This design was run with modified .lib files in place of the original ASAP7 PDK's. Gate delays, capacitances and power were changed (see the excerpt below), so these are not the results of the original ASAP7. The PDK's .lef, .gds and wire RC files are unchanged.

--- src/rtl/prog_loader.sv ---
// prog_loader: assembles a little-endian byte stream into 16-bit words, writes them to
// instruction memory and holds the core in reset until loaded. Trailer checksum: PROG_LOADER_CHECKSUM_EN.
module prog_loader #(
    parameter int ADDR_W = 8,
    parameter int DEPTH  = 256
) (
    input  logic              clk,
    input  logic              rst,
    input  logic              start,
    input  logic [ADDR_W:0]   load_len,
    input  logic              in_valid,
    input  logic [7:0]        in_data,
    output logic              in_ready,
    output logic              mem_we,
    output logic [ADDR_W-1:0] mem_addr,
    output logic [15:0]       mem_wdata,
    output logic              busy,
    output logic              done,
    output logic              cpu_rst,
`ifdef PROG_LOADER_CHECKSUM_EN
    output logic [15:0]       csum,
    output logic              csum_err,
`endif
    output logic [ADDR_W:0]   word_count
);

    localparam logic [ADDR_W:0] LP_DEPTH = (ADDR_W+1)'(DEPTH);

`ifdef PROG_LOADER_CHECKSUM_EN
    typedef enum logic [2:0] {
        S_IDLE, S_LO, S_HI, S_WRITE, S_DONE, S_CK_LO, S_CK_HI, S_ERR
    } state_t;
`else
    typedef enum logic [2:0] {
        S_IDLE, S_LO, S_HI, S_WRITE, S_DONE
    } state_t;
`endif

    state_t            r_state;
    state_t            w_state_nxt;
    state_t            w_fin;
    logic [ADDR_W:0]   r_len;
    logic [ADDR_W:0]   r_word_count;
    logic [ADDR_W:0]   w_len_in;
    logic [ADDR_W:0]   w_count_inc;
    logic [7:0]        r_lo;
    logic [ADDR_W-1:0] r_mem_addr;
    logic [15:0]       r_mem_wdata;
    logic              w_start_ok;
`ifdef PROG_LOADER_CHECKSUM_EN
    logic [15:0]       r_csum;
`endif

    assign w_len_in    = (load_len > LP_DEPTH) ? LP_DEPTH : load_len;
    assign w_count_inc = r_word_count + 1'b1;
    assign mem_addr    = r_mem_addr;
    assign mem_wdata   = r_mem_wdata;
    assign word_count  = r_word_count;

    // After the final word the load either completes or collects the checksum trailer.
`ifdef PROG_LOADER_CHECKSUM_EN
    assign w_fin = S_CK_LO;
    assign csum  = r_csum;
`else
    assign w_fin = S_DONE;
`endif

    always_ff @(posedge clk or posedge rst) begin
        if (rst) r_state <= S_IDLE;
        else     r_state <= w_state_nxt;
    end

    always_comb begin
        w_state_nxt = r_state;
        in_ready    = 1'b0;
        mem_we      = 1'b0;
        busy        = 1'b0;
        done        = 1'b0;
        cpu_rst     = 1'b1;
        w_start_ok  = 1'b0;
`ifdef PROG_LOADER_CHECKSUM_EN
        csum_err    = 1'b0;
`endif
        case (r_state)
            S_IDLE: w_start_ok = start;
            S_DONE: begin
                done       = 1'b1;
                cpu_rst    = 1'b0;
                w_start_ok = start;
            end
            S_LO: begin
                in_ready = 1'b1;
                busy     = 1'b1;
                if (in_valid) w_state_nxt = S_HI;
            end
            S_HI: begin
                in_ready = 1'b1;
                busy     = 1'b1;
                if (in_valid) w_state_nxt = S_WRITE;
            end
            S_WRITE: begin
                busy        = 1'b1;
                mem_we      = 1'b1;
                w_state_nxt = (w_count_inc == r_len) ? w_fin : S_LO;
            end
`ifdef PROG_LOADER_CHECKSUM_EN
            S_CK_LO: begin
                in_ready = 1'b1;
                busy     = 1'b1;
                if (in_valid) w_state_nxt = S_CK_HI;
            end
            S_CK_HI: begin
                in_ready = 1'b1;
                busy     = 1'b1;
                if (in_valid) w_state_nxt = ({in_data, r_lo} == r_csum) ? S_DONE : S_ERR;
            end
            S_ERR: begin
                csum_err   = 1'b1;
                w_start_ok = start;
            end
`endif
            default: w_state_nxt = S_IDLE;
        endcase
        if (w_start_ok) w_state_nxt = (w_len_in == '0) ? w_fin : S_LO;
    end

    always_ff @(posedge clk or posedge rst) begin
        if (rst) begin
            r_len        <= '0;
            r_word_count <= '0;
            r_lo         <= '0;
            r_mem_addr   <= '0;
            r_mem_wdata  <= '0;
`ifdef PROG_LOADER_CHECKSUM_EN
            r_csum       <= '0;
`endif
        end else begin
            if (w_start_ok) begin
                r_len        <= w_len_in;
                r_word_count <= '0;
`ifdef PROG_LOADER_CHECKSUM_EN
                r_csum       <= '0;
`endif
            end
            if (r_state == S_LO && in_valid) r_lo <= in_data;
            // Address/data are captured on the high-byte handshake so they hold between writes.
            if (r_state == S_HI && in_valid) begin
                r_mem_addr  <= r_word_count[ADDR_W-1:0];
                r_mem_wdata <= {in_data, r_lo};
            end
            if (r_state == S_WRITE) begin
                r_word_count <= w_count_inc;
`ifdef PROG_LOADER_CHECKSUM_EN
                r_csum       <= r_csum + r_mem_wdata;
`endif
            end
`ifdef PROG_LOADER_CHECKSUM_EN
            if (r_state == S_CK_LO && in_valid) r_lo <= in_data;
`endif
        end
    end

endmodule

--- config.mk ---
export PLATFORM = asap7
export DESIGN_NAME = prog_loader
export DESIGN_NICKNAME = d
export VERILOG_FILES = /design/src/rtl/prog_loader.sv
export SDC_FILE = /design/constraint.sdc
export NUM_CORES = 1
export LEC_CHECK = 0
export ABC_AREA = 1
export BUFFER_PORTS_ARGS = -buffer_cell BUFx2_ASAP7_75t_R
export CORE_MARGIN = 1
export CORE_UTILIZATION = 51
export CORNER = TC
export DETAILED_ROUTE_END_ITERATION = 10
export PLACE_DENSITY = 0.86
export SKIP_LAST_GASP = 1
export SLEW_MARGIN = 20
export SYNTH_ARGS = -nofsm -noshare
export SYNTH_HDL_FRONTEND = slang
export SYNTH_SLANG_ARGS = --single-unit
export TC_NLDM_LIB_FILES = /design/modified/asap7sc7p5t_AO_RVT_TT_nldm_211120.lib /design/modified/asap7sc7p5t_INVBUF_RVT_TT_nldm_220122.lib /design/modified/asap7sc7p5t_OA_RVT_TT_nldm_211120.lib /design/modified/asap7sc7p5t_SIMPLE_RVT_TT_nldm_211120.lib /design/modified/asap7sc7p5t_SEQ_RVT_TT_nldm_220123.lib
--- constraint.sdc ---
# times in ps, capacitances in fF
create_clock -name clk -period 307 [get_ports clk]
set_input_delay 46.05 -clock clk [delete_from_list [all_inputs] [get_ports clk]]
set_output_delay 46.05 -clock clk [all_outputs]
set_load 1 [all_outputs]
--- asap7_excerpts/config.mk ---
# Some lines of asap7/config.mk
# The design's config.mk overrides what is set with ?=.
export DONT_USE_CELLS          = *x1p*_ASAP7* *xp*_ASAP7*
export DONT_USE_CELLS          += SDF* ICG*
export PLACE_DENSITY ?= 0.60
export MIN_ROUTING_LAYER       ?= M2
export MIN_CLK_ROUTING_LAYER   ?= M4
export MAX_ROUTING_LAYER       ?= M7
--- asap7_excerpts/tech.lef ---
# Some lines of asap7/lef/asap7_tech_1x_201209.lef
LAYER M1
  TYPE ROUTING ;
  DIRECTION VERTICAL ;
  PITCH 0.036 ;
  WIDTH 0.018 ;
END M1
LAYER M2
  TYPE ROUTING ;
  DIRECTION HORIZONTAL ;
  WIDTH 0.018 ;
  PITCH 0.045 0.036 ;
END M2
LAYER M3
  TYPE ROUTING ;
  DIRECTION VERTICAL ;
  PITCH 0.036 ;
  WIDTH 0.018 ;
END M3
LAYER M4
  TYPE ROUTING ;
  DIRECTION HORIZONTAL ;
  PITCH 0.048 ;
  WIDTH 0.024 ;
END M4
LAYER M5
  TYPE ROUTING ;
  DIRECTION VERTICAL ;
  PITCH 0.048 ;
  WIDTH 0.024 ;
END M5
LAYER M6
  TYPE ROUTING ;
  DIRECTION HORIZONTAL ;
  PITCH 0.064 ;
  WIDTH 0.032 ;
END M6
LAYER M7
  TYPE ROUTING ;
  DIRECTION VERTICAL ;
  PITCH 0.064 ;
  WIDTH 0.032 ;
  TYPE ROUTING ;
  DIRECTION VERTICAL ;
END M7
# Some lines of asap7/lef/asap7sc7p5t_28_R_1x_220121a.lef
SITE asap7sc7p5t
  CLASS CORE ;
  SIZE 0.054 BY 0.270 ;
END asap7sc7p5t
--- asap7_excerpts/setRC.tcl ---
# Some lines of asap7/setRC.tcl
# kohm/um and fF/um, for estimates until the routed wires are extracted.
set_layer_rc -layer M2 -resistance 4.62311E-02 -capacitance 1.84542E-01
set_layer_rc -layer M3 -resistance 3.63251E-02 -capacitance 1.53955E-01
set_layer_rc -layer M4 -resistance 2.03083E-02 -capacitance 1.89434E-01
set_layer_rc -layer M5 -resistance 1.93005E-02 -capacitance 1.71593E-01
set_layer_rc -layer M6 -resistance 1.18619E-02 -capacitance 1.76146E-01
set_layer_rc -layer M7 -resistance 1.25311E-02 -capacitance 1.47030E-01
set_wire_rc -signal -resistance 3.23151E-02 -capacitance 1.73323E-01
set_wire_rc -clock -resistance 5.13971E-02 -capacitance 1.44549E-01
--- asap7_excerpts/modified/cells.lib ---
/* modified .lib: these are not the original PDK's values */
/* Excerpt of the modified library that the flow read. Cells: for some kinds of gate, the type with
   the most total area after synthesis of the first run. Some cells of the worst setup path after
   synthesis of the first run are included. Delay tables are given for some arcs of that path, cut
   to the rows and columns near its slews and loads. Further tables are examples, with their first
   few index points only. Units and nominal conditions, the same in each file, are given once.
   Everything else is left out. */
/* /design/modified/asap7sc7p5t_AO_RVT_TT_nldm_211120.lib (modified) */
library (asap7sc7p5t_AO_RVT_TT_nldm_211120) {
  delay_model : table_lookup;
  capacitive_load_unit (1,ff);
  leakage_power_unit : "1pW";
  time_unit : "1ps";
  voltage_unit : "1V";
  nom_voltage : 0.7;
  lu_table_template (delay_template_7x7_x1) {
    variable_1 : input_net_transition;
    variable_2 : total_output_net_capacitance;
  }
  cell (AO21x1_ASAP7_75t_R) {
    area : 0.08748;
    leakage_power () {
      value : 143.173;
    }
    pin (Y) {
      direction : output;
      function : "(A1 * A2) + (B)";
      timing () {
        related_pin : "A1";
        timing_sense : positive_unate;
        timing_type : combinational;
        cell_rise (delay_template_7x7_x1) {
          index_1 ("5, 10");
          index_2 ("0.72, 1.44");
          values ( \
            "23.5599, 28.1841", \
            "25.1254, 29.7473" \
          );
        }
      }
    }
    pin (A1) {
      direction : input;
      capacitance : 0.589387;
    }
    pin (A2) {
      direction : input;
      capacitance : 0.604221;
    }
    pin (B) {
      direction : input;
      capacitance : 0.604981;
    }
  }
}
/* /design/modified/asap7sc7p5t_INVBUF_RVT_TT_nldm_220122.lib (modified) */
library (asap7sc7p5t_INVBUF_RVT_TT_nldm_211120) {
  lu_table_template (delay_template_7x7_x1) {
    variable_1 : input_net_transition;
    variable_2 : total_output_net_capacitance;
  }
  power_lut_template (power_template_7x7_x1) {
    variable_1 : input_transition_time;
    variable_2 : total_output_net_capacitance;
  }
  cell (BUFx2_ASAP7_75t_R) {
    area : 0.0729;
    leakage_power () {
      value : 163.711;
    }
    pin (Y) {
      direction : output;
      function : "A";
      timing () {
        related_pin : "A";
        timing_sense : positive_unate;
        timing_type : combinational;
        cell_rise (delay_template_7x7_x1) {
          index_1 ("5, 10");
          index_2 ("1.44, 2.88");
          values ( \
            "18.6816, 22.3392", \
            "20.6426, 24.2234" \
          );
        }
      }
    }
    pin (A) {
      direction : input;
      capacitance : 0.512908;
    }
  }
  cell (INVx1_ASAP7_75t_R) {
    area : 0.04374;
    leakage_power () {
      value : 73.1571;
    }
    pin (Y) {
      direction : output;
      function : "!A";
      timing () {
        related_pin : "A";
        timing_sense : negative_unate;
        timing_type : combinational;
        cell_fall (delay_template_7x7_x1) {
          index_1 ("10, 20, 40");
          index_2 ("0.72, 1.44");
          values ( \
            "6.94172, 9.14364", \
            "9.09549, 12.0369", \
            "11.9421, 16.0403" \
          );
        }
      }
      internal_power () {
        related_pin : "A";
        rise_power (power_template_7x7_x1) {
          index_1 ("5, 10");
          index_2 ("0.72, 1.44");
          values ( \
            "0.0790244, 0.0810921", \
            "0.075554, 0.0775047" \
          );
        }
      }
    }
    pin (A) {
      direction : input;
      capacitance : 0.731515;
    }
  }
}
/* /design/modified/asap7sc7p5t_OA_RVT_TT_nldm_211120.lib (modified) */
library (asap7sc7p5t_OA_RVT_TT_nldm_211120) {
  lu_table_template (delay_template_7x7_x1) {
    variable_1 : input_net_transition;
    variable_2 : total_output_net_capacitance;
  }
  cell (OAI21x1_ASAP7_75t_R) {
    area : 0.11664;
    leakage_power () {
      value : 176.507;
    }
    pin (Y) {
      direction : output;
      function : "(!A1 * !A2) + (!B)";
      timing () {
        related_pin : "A2";
        timing_sense : negative_unate;
        timing_type : combinational;
        cell_fall (delay_template_7x7_x1) {
          index_1 ("20, 40, 80");
          index_2 ("0.72, 1.44, 2.88");
          values ( \
            "10.6743, 12.9582, 17.1383", \
            "13.4996, 16.2585, 21.0965", \
            "17.1867, 20.8788, 26.9604" \
          );
        }
      }
    }
    pin (A1) {
      direction : input;
      capacitance : 0.978912;
    }
    pin (A2) {
      direction : input;
      capacitance : 0.838197;
    }
    pin (B) {
      direction : input;
      capacitance : 1.10061;
    }
  }
}
/* /design/modified/asap7sc7p5t_SIMPLE_RVT_TT_nldm_211120.lib (modified) */
library (asap7sc7p5t_SIMPLE_RVT_TT_nldm_211120) {
  lu_table_template (delay_template_7x7_x1) {
    variable_1 : input_net_transition;
    variable_2 : total_output_net_capacitance;
  }
  power_lut_template (power_template_7x7_x1) {
    variable_1 : input_transition_time;
    variable_2 : total_output_net_capacitance;
  }
  cell (AND2x2_ASAP7_75t_R) {
    area : 0.08748;
    leakage_power () {
      value : 115.335;
    }
    pin (Y) {
      direction : output;
      function : "(A * B)";
      timing () {
        related_pin : "A";
        timing_sense : positive_unate;
        timing_type : combinational;
        cell_rise (delay_template_7x7_x1) {
          index_1 ("5, 10, 20");
          index_2 ("1.44, 2.88, 5.76");
          values ( \
            "27.8627, 33.0005, 41.9271", \
            "29.5995, 34.7218, 43.6827", \
            "32.9096, 38.0232, 46.9612" \
          );
        }
      }
    }
    pin (A) {
      direction : input;
      capacitance : 0.420494;
    }
    pin (B) {
      direction : input;
      capacitance : 0.4579;
    }
  }
  cell (NAND2x1_ASAP7_75t_R) {
    area : 0.08748;
    leakage_power () {
      value : 134.116;
    }
    pin (Y) {
      direction : output;
      function : "(!A) + (!B)";
      timing () {
        related_pin : "B";
        timing_sense : negative_unate;
        timing_type : combinational;
        cell_rise (delay_template_7x7_x1) {
          index_1 ("5, 10, 20, 40");
          index_2 ("0.72, 1.44, 2.88");
          values ( \
            "7.91386, 10.7936, 16.3035", \
            "9.55228, 12.3785, 17.8998", \
            "12.5099, 15.7731, 21.2924", \
            "16.7093, 21.1616, 28.093" \
          );
        }
      }
      internal_power () {
        related_pin : "B";
        rise_power (power_template_7x7_x1) {
          index_1 ("5, 10, 20");
          index_2 ("0.72, 1.44");
          values ( \
            "0.106642, 0.110884", \
            "0.102447, 0.105771", \
            "0.0982965, 0.100825" \
          );
        }
      }
    }
    pin (A) {
      direction : input;
      capacitance : 0.980281;
    }
    pin (B) {
      direction : input;
      capacitance : 0.980428;
    }
  }
  cell (NOR2x1_ASAP7_75t_R) {
    area : 0.08748;
    leakage_power () {
      value : 82.0628;
    }
    pin (Y) {
      direction : output;
      function : "(!A * !B)";
      timing () {
        related_pin : "B";
        timing_sense : negative_unate;
        timing_type : combinational;
        cell_fall (delay_template_7x7_x1) {
          index_1 ("10, 20");
          index_2 ("0.72, 1.44");
          values ( \
            "8.06419, 10.2721", \
            "10.3971, 13.2023" \
          );
        }
      }
    }
    pin (A) {
      direction : input;
      capacitance : 1.23167;
    }
    pin (B) {
      direction : input;
      capacitance : 1.25113;
    }
  }
  cell (OR3x1_ASAP7_75t_R) {
    area : 0.08748;
    leakage_power () {
      value : 105.702;
    }
    pin (Y) {
      direction : output;
      function : "(A) + (B) + (C)";
      timing () {
        related_pin : "A";
        timing_sense : positive_unate;
        timing_type : combinational;
        cell_rise (delay_template_7x7_x1) {
          index_1 ("5, 10, 20");
          index_2 ("0.72, 1.44, 2.88");
          values ( \
            "15.1674, 18.6561, 25.286", \
            "17.0777, 20.5598, 27.2002", \
            "20.3552, 23.8457, 30.4934" \
          );
        }
      }
    }
    pin (A) {
      direction : input;
      capacitance : 0.567849;
    }
    pin (B) {
      direction : input;
      capacitance : 0.53094;
    }
    pin (C) {
      direction : input;
      capacitance : 0.531214;
    }
  }
  cell (TIEHIx1_ASAP7_75t_R) {
    area : 0.04374;
    leakage_power () {
      value : 0.84176;
    }
    pin (H) {
      direction : output;
      function : "1";
    }
  }
  cell (XOR2x2_ASAP7_75t_R) {
    area : 0.16038;
    leakage_power () {
      value : 346.978;
    }
    pin (Y) {
      direction : output;
      function : "(A * !B) + (!A * B)";
      timing () {
        related_pin : "A";
        timing_sense : positive_unate;
        timing_type : combinational;
        when : "!B";
        cell_rise (delay_template_7x7_x1) {
          index_1 ("5, 10");
          index_2 ("1.44, 2.88, 5.76");
          values ( \
            "33.3721, 39.0319, 48.7318", \
            "35.1197, 40.7756, 50.4754" \
          );
        }
      }
    }
    pin (A) {
      direction : input;
      capacitance : 0.810337;
    }
    pin (B) {
      direction : input;
      capacitance : 0.855387;
    }
  }
}
/* /design/modified/asap7sc7p5t_SEQ_RVT_TT_nldm_220123.lib (modified) */
library (asap7sc7p5t_SEQ_RVT_TT_nldm_220123) {
  lu_table_template (delay_template_7x7) {
    variable_1 : input_net_transition;
    variable_2 : total_output_net_capacitance;
  }
  power_lut_template (passive_power_template_7x1) {
    variable_1 : input_transition_time;
  }
  cell (DFFASRHQNx1_ASAP7_75t_R) {
    area : 0.37908;
    leakage_power () {
      value : 213.531;
    }
    pin (QN) {
      direction : output;
      function : "IQN";
      timing () {
        related_pin : "CLK";
        timing_sense : non_unate;
        timing_type : rising_edge;
        cell_rise (delay_template_7x7) {
          index_1 ("5, 10, 20");
          index_2 ("1.44, 2.88, 5.76");
          values ( \
            "57.0373, 65.6516, 79.8998", \
            "58.7776, 67.3977, 81.6468", \
            "62.184, 70.7948, 85.039" \
          );
        }
      }
    }
    pin (CLK) {
      direction : input;
      capacitance : 0.518447;
      internal_power () {
        when : "(!D * !RESETN * !SETN * !QN)";
        rise_power (passive_power_template_7x1) {
          index_1 ("5, 10");
          values ( \
            "0.176229, 0.174311" \
          );
        }
      }
    }
    pin (D) {
      direction : input;
      capacitance : 0.62908;
    }
    pin (RESETN) {
      direction : input;
      capacitance : 0.828565;
    }
    pin (SETN) {
      direction : input;
      capacitance : 1.20898;
    }
    ff (IQN,IQNN) {
      clear : "!SETN";
      clocked_on : "CLK";
      next_state : "!D";
      preset : "!RESETN";
    }
  }
}
# results with the modified .lib
---- The excerpt's cells in the synthesized netlist of the first run ----
instances and area
  cell                           count  area of all instances (µm²)
  DFFASRHQNx1                    53     20.091
  NAND2x1                        41     3.587
  INVx1                          61     2.668
  NOR2x1                         30     2.624
  AO21x1                         26     2.274
  OAI21x1                        10     1.166
  AND2x2                         10     0.875
  BUFx2                          6      0.437
  OR3x1                          3      0.262
  XOR2x2                         1      0.160
  TIEHIx1                        1      0.044
  types not in the excerpt (16)  55     7.232
  all cells                      297    41.422

---- Cell delays on the worst setup path before layout of the first run ----
OpenSTA, ideal clock, no wires.
start of the path
  path kind ............................... flip-flop to flip-flop
  clock arrival at the launching flip-flop .. 0.0 ps
arc by arc
  cell         pins       transitions   slew at the input (ps)  fanout  load (fF)  arc delay (ps)
  DFFASRHQNx1  CLK to QN  rise to rise  0.0                     4       4.20       70.4
  NOR2x1       A to Y     rise to fall  50.8                    3       4.41       32.3
  NAND2x2      B to Y     fall to rise  37.6                    5       7.30       30.4
  INVx2        A to Y     rise to fall  38.6                    2       3.58       16.8
  NAND3x2      A to Y     fall to rise  18.6                    4       4.14       19.3
  OAI21x1      A2 to Y    rise to fall  33.4                    2       1.48       15.3
  NAND2x1      A to Y     fall to rise  21.3                    1       1.25       17.3
  NOR2x1       B to Y     rise to fall  19.0                    1       0.97       11.1
  OAI21x1      A1 to Y    fall to rise  15.2                    2       2.09       18.3
  OAI21x1      A2 to Y    rise to fall  25.5                    1       0.98       12.3
  NAND2x1      B to Y     fall to rise  17.3                    1       0.73       11.8
  INVx1        A to Y     rise to fall  13.5                    1       0.84       8.1
  OAI21x1      A2 to Y    fall to rise  8.4                     1       0.63       10.5
end of the path
  arrival ................................. 273.9 ps
  data required time ...................... 283.9 ps
  path slack .............................. 10.0 ps

# results with the modified .lib
==> results of run 1 <==
critical path: stages (launching register included):
cell and delay, ps:
DFFASRHQNx1 85, NOR2x2 26, NAND2x2 29, NOR3x2 27, NAND2x2 22, NAND2x1 12, NAND2x1 12, NAND2x1 11
NAND2x1 19, OAI21x1 13, NAND2x1 12, INVx1 8, OAI21x1 11
synth_stat cells, types with 3 or more instances:
cell	instances	share of area
AO22x1	8	0.025
OAI21x1	10	0.028
AND3x1	4	0.0084
INVx1	61	0.064
NOR2x1	30	0.063
NAND2x2	3	0.011
AO32x1	8	0.023
AO21x1	26	0.055
AND2x2	10	0.021
DFFASRHQNx1	53	0.49
NAND3x1	12	0.046
OR3x1	3	0.0063
OA21x2	9	0.022
BUFx2	6	0.011
NAND2x1	41	0.087
state kept, by name, indices dropped and copies added (netlist names):
register    cells
r_lo            8
word_count      9
mem_addr        8
r_state         3
mem_wdata      16
r_len           9
area by class of cell:
| type | count | area share |
|---|---|---|
| timing repair buffer | 109 | 0.162 |
| sequential | 53 | 0.368 |
| multi-input combinational | 172 | 0.330 |
| clock inverter | 3 | 0.00561 |
| inverter | 62 | 0.0505 |
| clock buffer | 5 | 0.00667 |
| tap | 66 | 0.0352 |
| tie | 53 | 0.0424 |
cell families after synthesis:
group	after synthesis	synth area share
flops	53	0.485
buf+inv	71	0.0848
simple gates	109	0.269
other cells	1	0.00106
compound gates	62	0.156
xor+xnor	1	0.00387
metrics by stage:
step | util | area [um2] | total power, mW | hold WS [ps] | TNS, ps
floorplan | - | 43.7 | 0.515 | 55.9 | 0
global placement | 0.633 | 50.5 | 0.589 | 73.0 | 0
detailed placement | 0.633 | 50.5 | 0.595 | 72.9 | -3.13
CTS | 0.665 | 53.1 | 0.703 | 6.40 | 0
global route | 0.684 | 54.6 | 0.760 | 2.50 | -39.6
finish | 0.684 | 54.6 | 0.725 | 6.37 | -4.70
cell usage in the layout (no fill, tap or decap):
cell	Yosys	layout
OR4x1	2	2
BUFx4	0	1
NAND3x2	1	2
NOR3x2	1	1
OAI21x1	10	10
OA21x2	9	9
BUFx6f	1	3
NOR3x1	1	1
NOR2x1	30	30
XOR2x2	1	1
AND3x1	4	3
AO21x1	26	26
NOR2x2	1	1
INVx1	61	59
BUFx3	1	32
AND2x2	10	10
NAND2x1	41	41
AOI21x1	1	1
AO32x1	8	8
DFFASRHQNx1	53	53
BUFx4f	1	1
OR3x1	3	3
INVx5	0	3
TIEHIx1	1	53
AO22x1	8	8
BUFx10	0	1
AND3x4	0	1
INVx2	1	3
NAND2x2	3	3
BUFx2	6	76
NAND3x1	12	11
report_power, final:
group,internal (mW),switching (mW),total (mW)
clock,0.0156,0.0777,0.0933
combinational,0.156,0.241,0.397
sequential,0.188,0.0470,0.235
path summary, 6_finish.rpt:
| path | to | from |
|---|---|---|
| hold reg to reg | r_lo[0]$_DFFE_PP0P_ | r_lo[0]$_DFFE_PP0P_ |
| setup reg to reg | r_state[0]$_DFFE_PP0P_ | word_count[0]$_DFFE_PP0P_ |
| setup / recovery | r_state[0]$_DFFE_PP0P_ | word_count[0]$_DFFE_PP0P_ |
| min in group asynchronous | r_len[6]$_DFFE_PP0P_ | rst |
| hold / removal | r_lo[4]$_DFFE_PP0P_ | in_data[4] |
| max in group asynchronous | r_len[4]$_DFFE_PP0P_ | rst |
routing by layer:
layer	share of wire	routed length, um	track usage
M7	0	0	0
M6	0	0	0
M4	0.10	85	0.0238
M5	0.040	33	0.0251
M3	0.52	426	0.173
M2	0.33	273	0.172
repair_timing:
| action | in CTS | in global routing |
|---|---|---|
| hold endpoints to repair | 14 | 0 |
| pin swaps | 4 | 8 |
| resized for setup | 3 | 6 |
| hold buffers | 14 | 0 |
| cloned | 0 | 2 |
| endpoints found under the setup margin | 4 | 17 |
| setup buffers | 9 | 10 |
==> results_dict.tcl, run 1 <==
set metrics [dict create \
    dr_total_vias 3093 \
    area_delta_synth_final_pct 31.9 \
    cp.required_ps 357 \
    final_layout_size_suffix_gt1_frac 0.324 \
    synthCells 297 \
    hold_violations 0 \
    grt_pass1_vias 2918 \
    nFillCells 436 \
    drt_iter0_drc 90 \
    multiInputGateArea_um2 18.0 \
    path_class "flip-flop to flip-flop" \
    num_antenna_cells 0 \
    syn_area_um2 41.4 \
    critPathMaxFanout 5 \
    clkSlewWorstSetupHoldPaths_ps 65 \
    cts_tree "done" \
    cp-start-kind "flip-flop" \
    firstDrtPassIters 4 \
    row_count 33 \
    min_path_type "input port to flip-flop" \
    violations "setup timing" \
    yosys_register_bits 53 \
    grt_use_total 0.0810 \
    via_per_inst 5.91 \
    async_flop_share 1.00 \
    min_period_ps 310 \
    gp_congestion 0.543 \
    floorplan.die.width_um 11.0 \
    ctsRootBufferMaster "BUFx2" \
    wire_per_inst_um 1.57 \
    start_util 0.519 \
    fin_cells 523 \
    dieArea_um2 121 \
    nets 477 \
    worstPathArrival_ps 360 \
    grt_overflow_total 0 \
    pwr_density_cell_nw_per_um2 13300 \
    die_h_um 11.0 \
    grt_start_max_net_pins 54 \
    cts.sinks 53 \
    status "complete, but fails checks" \
    ys.flop_type "DFFASRHQNx1" \
    remaining_drc_errors 0 \
    preCtsSetupSlack_ps -3.13 \
    rrSetupSlack_ps -3 \
    synth.yosys.seq_area_share 0.485 \
    ant_nets 0 \
    leakagePower_nw 44.6 \
    synth.distinct_cells 27 \
    place_inst 480 \
    cap_viol_max_count 0 \
    syn_avg_cell_area_um2 0.139 \
    rsz0062_at_grt "true" \
    end_kind "flip-flop" \
    setup_violations 2 \
    core_um2 79.9 \
    setup_slack_ps -3.10 \
    worstMarginPinSlew_ps 229 \
    clock_latency_ps 68 \
    maxSlewHeadroom 0.284 \
    grt_pass1_wl_mm 1.29 \
    seqCellArea_um2 20.1 \
    drt-total-wl_um 819 \
    finalMaxSlewViolations 0 \
    cts_made_buffers 5 \
    post-dp-hpwl_um 573 \
    clockBufferDepth 2 \
    fin_crit_sh 1.01 \
    hold_depth 3 \
    finClkSkew_ps 8.65 \
    peakVddDrop_v 0.00449 \
    clock.fmax_ghz 3.22 \
    ys_warn_count 1 \
    io_pins 59 \
    io_buffers 58 \
    htree_levels 2 \
    rr_worst_depth 12 \
]
Power figures use the tool's default switching activity.
==> inputs of run 2 (changes only) <==
--- a/config.mk
+++ b/config.mk
@@ -12,8 +12,9 @@
 export CORNER = TC
 export DETAILED_ROUTE_END_ITERATION = 10
 export PLACE_DENSITY = 0.86
+export REMOVE_ABC_BUFFERS = 1
 export SKIP_LAST_GASP = 1
-export SLEW_MARGIN = 20
+export SLEW_MARGIN = 10
 export SYNTH_ARGS = -nofsm -noshare
 export SYNTH_HDL_FRONTEND = slang
 export SYNTH_SLANG_ARGS = --single-unit
# results with the modified .lib
==> run 2 against run 1 <==
Effect of this change: the run still ends with setup timing unresolved; utilization shrank 2.2 points; non-clock buffer count shrank 16; total power shrank 3.7%; combinational power shrank 6.3%; sequential power is essentially flat; final area shrank 3.2%; clock power shrank 3.1%; via count shrank 3.2%; first-iteration DRC count shrank 24%; die area is the same; routed wire length shrank 6.7%; flip-flop and latch count is the same; highest routed layer unchanged.
==> results_dict.tcl, run 2 (synthesis gave the netlist of run 1 again) <==
set metrics [dict create \
    clockBufferDepth 2 \
    peakVddDrop_v 0.00368 \
    floorplan.die.width_um 11.0 \
    grt_overflow_total 0 \
    ant_nets 0 \
    worst_hold_slack_ps 3.71 \
    worst_path_largest_cell_delay_ps 77 \
    cts_tree "done" \
    dpl_cell_area_um2 50.4 \
    nFillCells 419 \
    ctsRootBufferMaster "BUFx2" \
    dr_total_vias 2994 \
    cp.required_ps 353 \
    grt_pass1_wl_mm 1.27 \
    die_h_um 11.0 \
    mostFrequentLayoutCells "74 x BUFx2, 60 x INVx1, 53 x DFFASRHQNx1, 53 x TIEHIx1, 41 x NAND2x1" \
    pwr_density_cell_nw_per_um2 13200 \
    end_kind "flip-flop" \
    post-dp-hpwl_um 567 \
    crit_family "buffers and inverters" \
    min_period_ps 315 \
    cts_made_buffers 5 \
    drt_iter0_drc 68 \
    finClkSkew_ps 7.33 \
    firstDrtPassIters 2 \
    htree_levels 2 \
    dieArea_um2 121 \
    io_pins 59 \
    finalPower_uw 698 \
    crit_buf_inv 4 \
    wire_per_inst_um 1.51 \
    setup_slack_ps -7.75 \
    m3WireLength_um 383 \
    clock_latency_ps 65 \
    gp_congestion 0.559 \
    start_util 0.519 \
    grt_pass1_vias 2817 \
    largest_reg_flops 16 \
    hold_violations 0 \
    wl_m2_um 276 \
    crit_chain "INVx1 -> OR3x1 -> BUFx3 -> NOR2x1 -> INVx1 -> BUFx6f -> NOR2x1 -> AO21x1" \
    critPathMaxFanout 40 \
    final_layout_size_suffix_gt1_frac 0.295 \
    rsz0062_at_grt "true" \
    violations "setup timing" \
    grt_use_total 0.0787 \
    remaining_drc_errors 0 \
    cts.sinks 53 \
    fin_crit_sh 1.03 \
    fin_area_um2 52.9 \
    drt-total-wl_um 764 \
    clkSlewWorstSetupHoldPaths_ps 57 \
    via_per_inst 5.91 \
    cp-start-kind "flip-flop" \
    preCtsSetupSlack_ps 3.00 \
    row_count 33 \
    core_um2 79.9 \
    setup_violations 7 \
    maxSlewHeadroom 0.204 \
    leakagePower_nw 40.6 \
    cp_slowest_cell "DFFASRHQNx1" \
    clock.fmax_ghz 3.18 \
    num_antenna_cells 0 \
    grt_start_max_net_pins 54 \
    cap_viol_max_count 0 \
    area_delta_synth_final_pct 27.6 \
    io_buffers 58 \
    worstMarginPinSlew_ps 255 \
    finalMaxSlewViolations 0 \
    nets 461 \
    status "complete, but fails checks" \
    route.m4.wl_um 73 \
    worstPathArrival_ps 361 \
    layout_commonest_cell "BUFx2" \
    fin_tns_setup_ps -30.6 \
    min_path_type "input port to flip-flop" \
    path_class "flip-flop to flip-flop" \
]
-- run 2: worst register-to-register path, delay by kind of cell (launching register included) --
| kind | cells | stage delay, ps |
|---|---|---|
| DFF | 1 | 77 |
| buffers and inverters | 4 | 90 |
| and+or+nand+nor | 3 | 100 |
| AOI/OAI and AO/OA | 1 | 29 |
-- run 2: final cells by class --
class                      instances  area, um2  share of cell area
tap                               66       1.92              0.0364
clock buffer                       7      0.598              0.0113
inverter                          62       2.74              0.0519
multi-input combinational        172       17.9               0.338
clock inverter                     1      0.102             0.00193
tie                               53       2.32              0.0439
timing repair buffer              93       7.19               0.136
sequential                        53       20.1               0.380
-- run 2: stage by stage --
stage | cells | util
floorplan | 340 | -
global placement | 478 | 0.631
detailed placement | 478 | 0.631
CTS | 500 | 0.653
global route | 507 | 0.662
finish | 507 | 0.662
-- run 2: timing repair --
item | in CTS | in global routing
hold endpoints to repair | 9 | 3
setup endpoints to repair | 3 | 4
setup buffers | 5 | 4
pin swaps | 2 | 11
resized for setup | 1 | 2
hold buffers | 9 | 3
-- run 2: per-layer routing --
metal | part of all wire | track usage | vias up
M3 | 0.50 | 0.160 | 187
M5 | 0.039 | 0.0237 | 0
M2 | 0.36 | 0.179 | 1602
M7 | 0 | 0 | -
M6 | 0 | 0 | 0
M1 | - | - | 1162
M4 | 0.096 | 0.0225 | 43
-- run 2: power breakdown --
group          switching, mW  leakage, nW  internal, mW
registers             0.0479         6.41         0.188
clock network         0.0703        0.920        0.0201
logic                  0.232         33.2         0.140
total                  0.350         40.6         0.348
-- run 2: path summary, 6_finish.rpt --
check | cells after the start | start | slack, ps | end
max | 8 | r_state[0]$_DFFE_PP0P_ | -8 | mem_addr[1]$_DFFE_PP0P_
min in group asynchronous | 2 | rst | 12 | mem_wdata[6]$_DFFE_PP0P_
max reg2reg | 8 | r_state[0]$_DFFE_PP0P_ | -8 | mem_addr[1]$_DFFE_PP0P_
min | 2 | load_len[3] | 4 | r_len[3]$_DFFE_PP0P_
min reg2reg | 2 | r_lo[2]$_DFFE_PP0P_ | 69 | r_lo[2]$_DFFE_PP0P_
max in group asynchronous | 2 | rst | 223 | r_state[1]$_DFFE_PP0P_
==> inputs of run 3 (changes only) <==
--- a/config.mk
+++ b/config.mk
@@ -10,6 +10,7 @@
 export CORE_MARGIN = 1
 export CORE_UTILIZATION = 51
 export CORNER = TC
+export CTS_BUF_LIST = BUFx8_ASAP7_75t_R BUFx16f_ASAP7_75t_R
 export DETAILED_ROUTE_END_ITERATION = 10
 export PLACE_DENSITY = 0.86
 export REMOVE_ABC_BUFFERS = 1
==> constraint.sdc (replaced) <==
# times in ps, capacitances in fF
create_clock -name clk -period 307 [get_ports clk]
set_input_delay 46.05 -clock clk [delete_from_list [all_inputs] [get_ports clk]]
set_output_delay 46.05 -clock clk [all_outputs]
set_load 2 [all_outputs]
# results with the modified .lib
==> run 3 against run 2 <==
Effect of this change: the run now ends clean; combinational power up 1%; count of clock-buffer cells in the layout unchanged; register-to-register slack better by 17 ps; total power up 5.8%; clock skew down 2.9 ps; critical endpoint is now mem_we; largest power group unchanged.
==> results_dict.tcl, run 3 (synthesis gave the netlist of run 1 again) <==
set metrics [dict create \
    post-dp-hpwl_um 568 \
    worstPathArrival_ps 251 \
    dieArea_um2 121 \
    layout_commonest_cell "INVx1" \
    peakVddDrop_v 0.00342 \
    dr_total_vias 2964 \
    setup_violations 0 \
    wire_per_inst_um 1.52 \
    nets 446 \
    critPathMaxFanout 6 \
    pwr_density_cell_nw_per_um2 14200 \
    start_util 0.519 \
    grt_busiest_layer "M2" \
    nFillCells 413 \
    reg2reg_from "word_count[0]$_DFFE_PP0P_" \
    cts_tree "done" \
    grt_pass1_wl_mm 1.26 \
    dpl_cell_area_um2 50.4 \
    row_count 33 \
    hold_violations 0 \
    min_period_ps 297 \
    remaining_drc_errors 0 \
    floorplan.die.width_um 11.0 \
    leakagePower_nw 40.4 \
    grt_overflow_total 0 \
    grtUsagem3 0.159 \
    cap_viol_max_count 0 \
    ant_nets 0 \
    r2r_end "r_state[0]$_DFFE_PP0P_" \
    worst_hold_slack_ps 13.7 \
    io_buffers 58 \
    cts_made_buffers 5 \
    die_h_um 11.0 \
    gp_congestion 0.556 \
    drt_iter0_drc 70 \
    min_path_type "input port to flip-flop" \
    rr_worst_depth 11 \
    final_layout_size_suffix_gt1_frac 0.270 \
    hold_start "in_data[3]" \
    via_per_inst 6.02 \
    largest_reg_flops 16 \
    grt_start_max_net_pins 54 \
    hold_depth 2 \
    grt_pass1_vias 2810 \
    cp-start-kind "flip-flop" \
    gr-usage-m4 0.0212 \
    clock.fmax_ghz 3.36 \
    clockBufferDepth 2 \
    io_pins 59 \
    mostFrequentLayoutCells "60 x INVx1, 58 x BUFx2, 53 x DFFASRHQNx1, 53 x TIEHIx1, 41 x NAND2x1" \
    num_antenna_cells 0 \
    clock_latency_ps 56 \
    clkSlewWorstSetupHoldPaths_ps 22 \
    area_delta_synth_final_pct 26.1 \
    ctsRootBufferMaster "BUFx8" \
    fin_area_um2 52.2 \
    cts.sinks 53 \
    cp.required_ps 261 \
    hold_end "r_lo[3]$_DFFE_PP0P_" \
    drt-total-wl_um 748 \
    path_class "flip-flop to primary output" \
    finClkSkew_ps 4.38 \
    htree_levels 2 \
    end_kind "primary output" \
    core_um2 79.9 \
    fin_crit_sh 0.969 \
    worstMarginPinSlew_ps 226 \
    finalMaxSlewViolations 0 \
    maxSlewHeadroom 0.294 \
    status "complete, no violations" \
    grt_use_total 0.0780 \
    firstDrtPassIters 3 \
    rrSetupSlack_ps 10 \
    use_m2 0.171 \
]
run 3: layout make-up:
| cell class | count | area (um2) | share of cell area |
|---|---|---|---|
| Tap cell | 66 | 1.92 | 0.0369 |
| Clock inverter | 1 | 0.102 | 0.00195 |
| Clock buffer | 7 | 1.22 | 0.0235 |
| Inverter | 62 | 2.74 | 0.0525 |
| Tie cell | 53 | 2.32 | 0.0444 |
| Timing Repair Buffer | 78 | 6.04 | 0.116 |
| Sequential cell | 53 | 20.1 | 0.385 |
| Multi-Input combinational cell | 172 | 17.8 | 0.341 |
run 3: layer usage:
layer  up-vias  wire [um]
M6           0          0
M3         166        368
M4          45         67
M7           -          0
M1        1131          -
M5           0         35
M2        1622        276
run 3: repair_timing:
item | 4_1_cts | 5_1_grt
pin swaps | 0 | 2
gates resized for setup | 1 | 0
gates cloned | 0 | 0
endpoints found under the setup margin | 1 | 1
setup buffers | 0 | 5
hold buffers | 0 | 0
hold endpoints to repair | 0 | 0
run 3: per-stage QoR:
| stage | std cells | util | power, mW | setup WS (ps) | TNS [ps] |
|---|---|---|---|---|---|
| 5_1_grt | 492 | 0.654 | 0.773 | -1.23 | -1.23 |
| 3_3_place_gp | 479 | 0.632 | 0.608 | 14.1 | 0 |
| 4_1_cts | 487 | 0.648 | 0.740 | 3.91 | 0 |
| 2_1_floorplan | 340 | - | 0.526 | -65.3 | -1591 |
| 3_5_place_dp | 479 | 0.632 | 0.616 | 3.05 | 0 |
| 6_report | 492 | 0.654 | 0.739 | 9.54 | 0 |
run 3: where the power goes:
part	leakage, nW	switching (mW)	total (mW)	internal [mW]
clock network	2.19	0.0726	0.124	0.0518
logic	31.8	0.244	0.377	0.133
registers	6.41	0.0485	0.238	0.189
total	40.4	0.366	0.739	0.373
run 3: how the worst max path moves through the flow:
stage,to,start,slack (ps),cells past startpoint
floorplan,mem_addr[0]$_DFFE_PP0P_,r_state[2]$_DFFE_PP0P_,-65,5
global placement,r_state[0]$_DFFE_PP0P_,word_count[1]$_DFFE_PP0P_,14,12
detailed placement,r_state[0]$_DFFE_PP0P_,word_count[1]$_DFFE_PP0P_,3,12
CTS,r_state[0]$_DFFE_PP0P_,word_count[1]$_DFFE_PP0P_,4,12
global route,r_state[0]$_DFFE_PP0P_,word_count[0]$_DFFE_PP0P_,-1,12
finish,mem_we,r_state[0]$_DFFE_PP0P_,10,3
run 3: critical path, cell delays in order (launching register included):
cell and delay, ps:
DFFASRHQNx1 77, INVx1 23, AND3x2 61, BUFx2 33
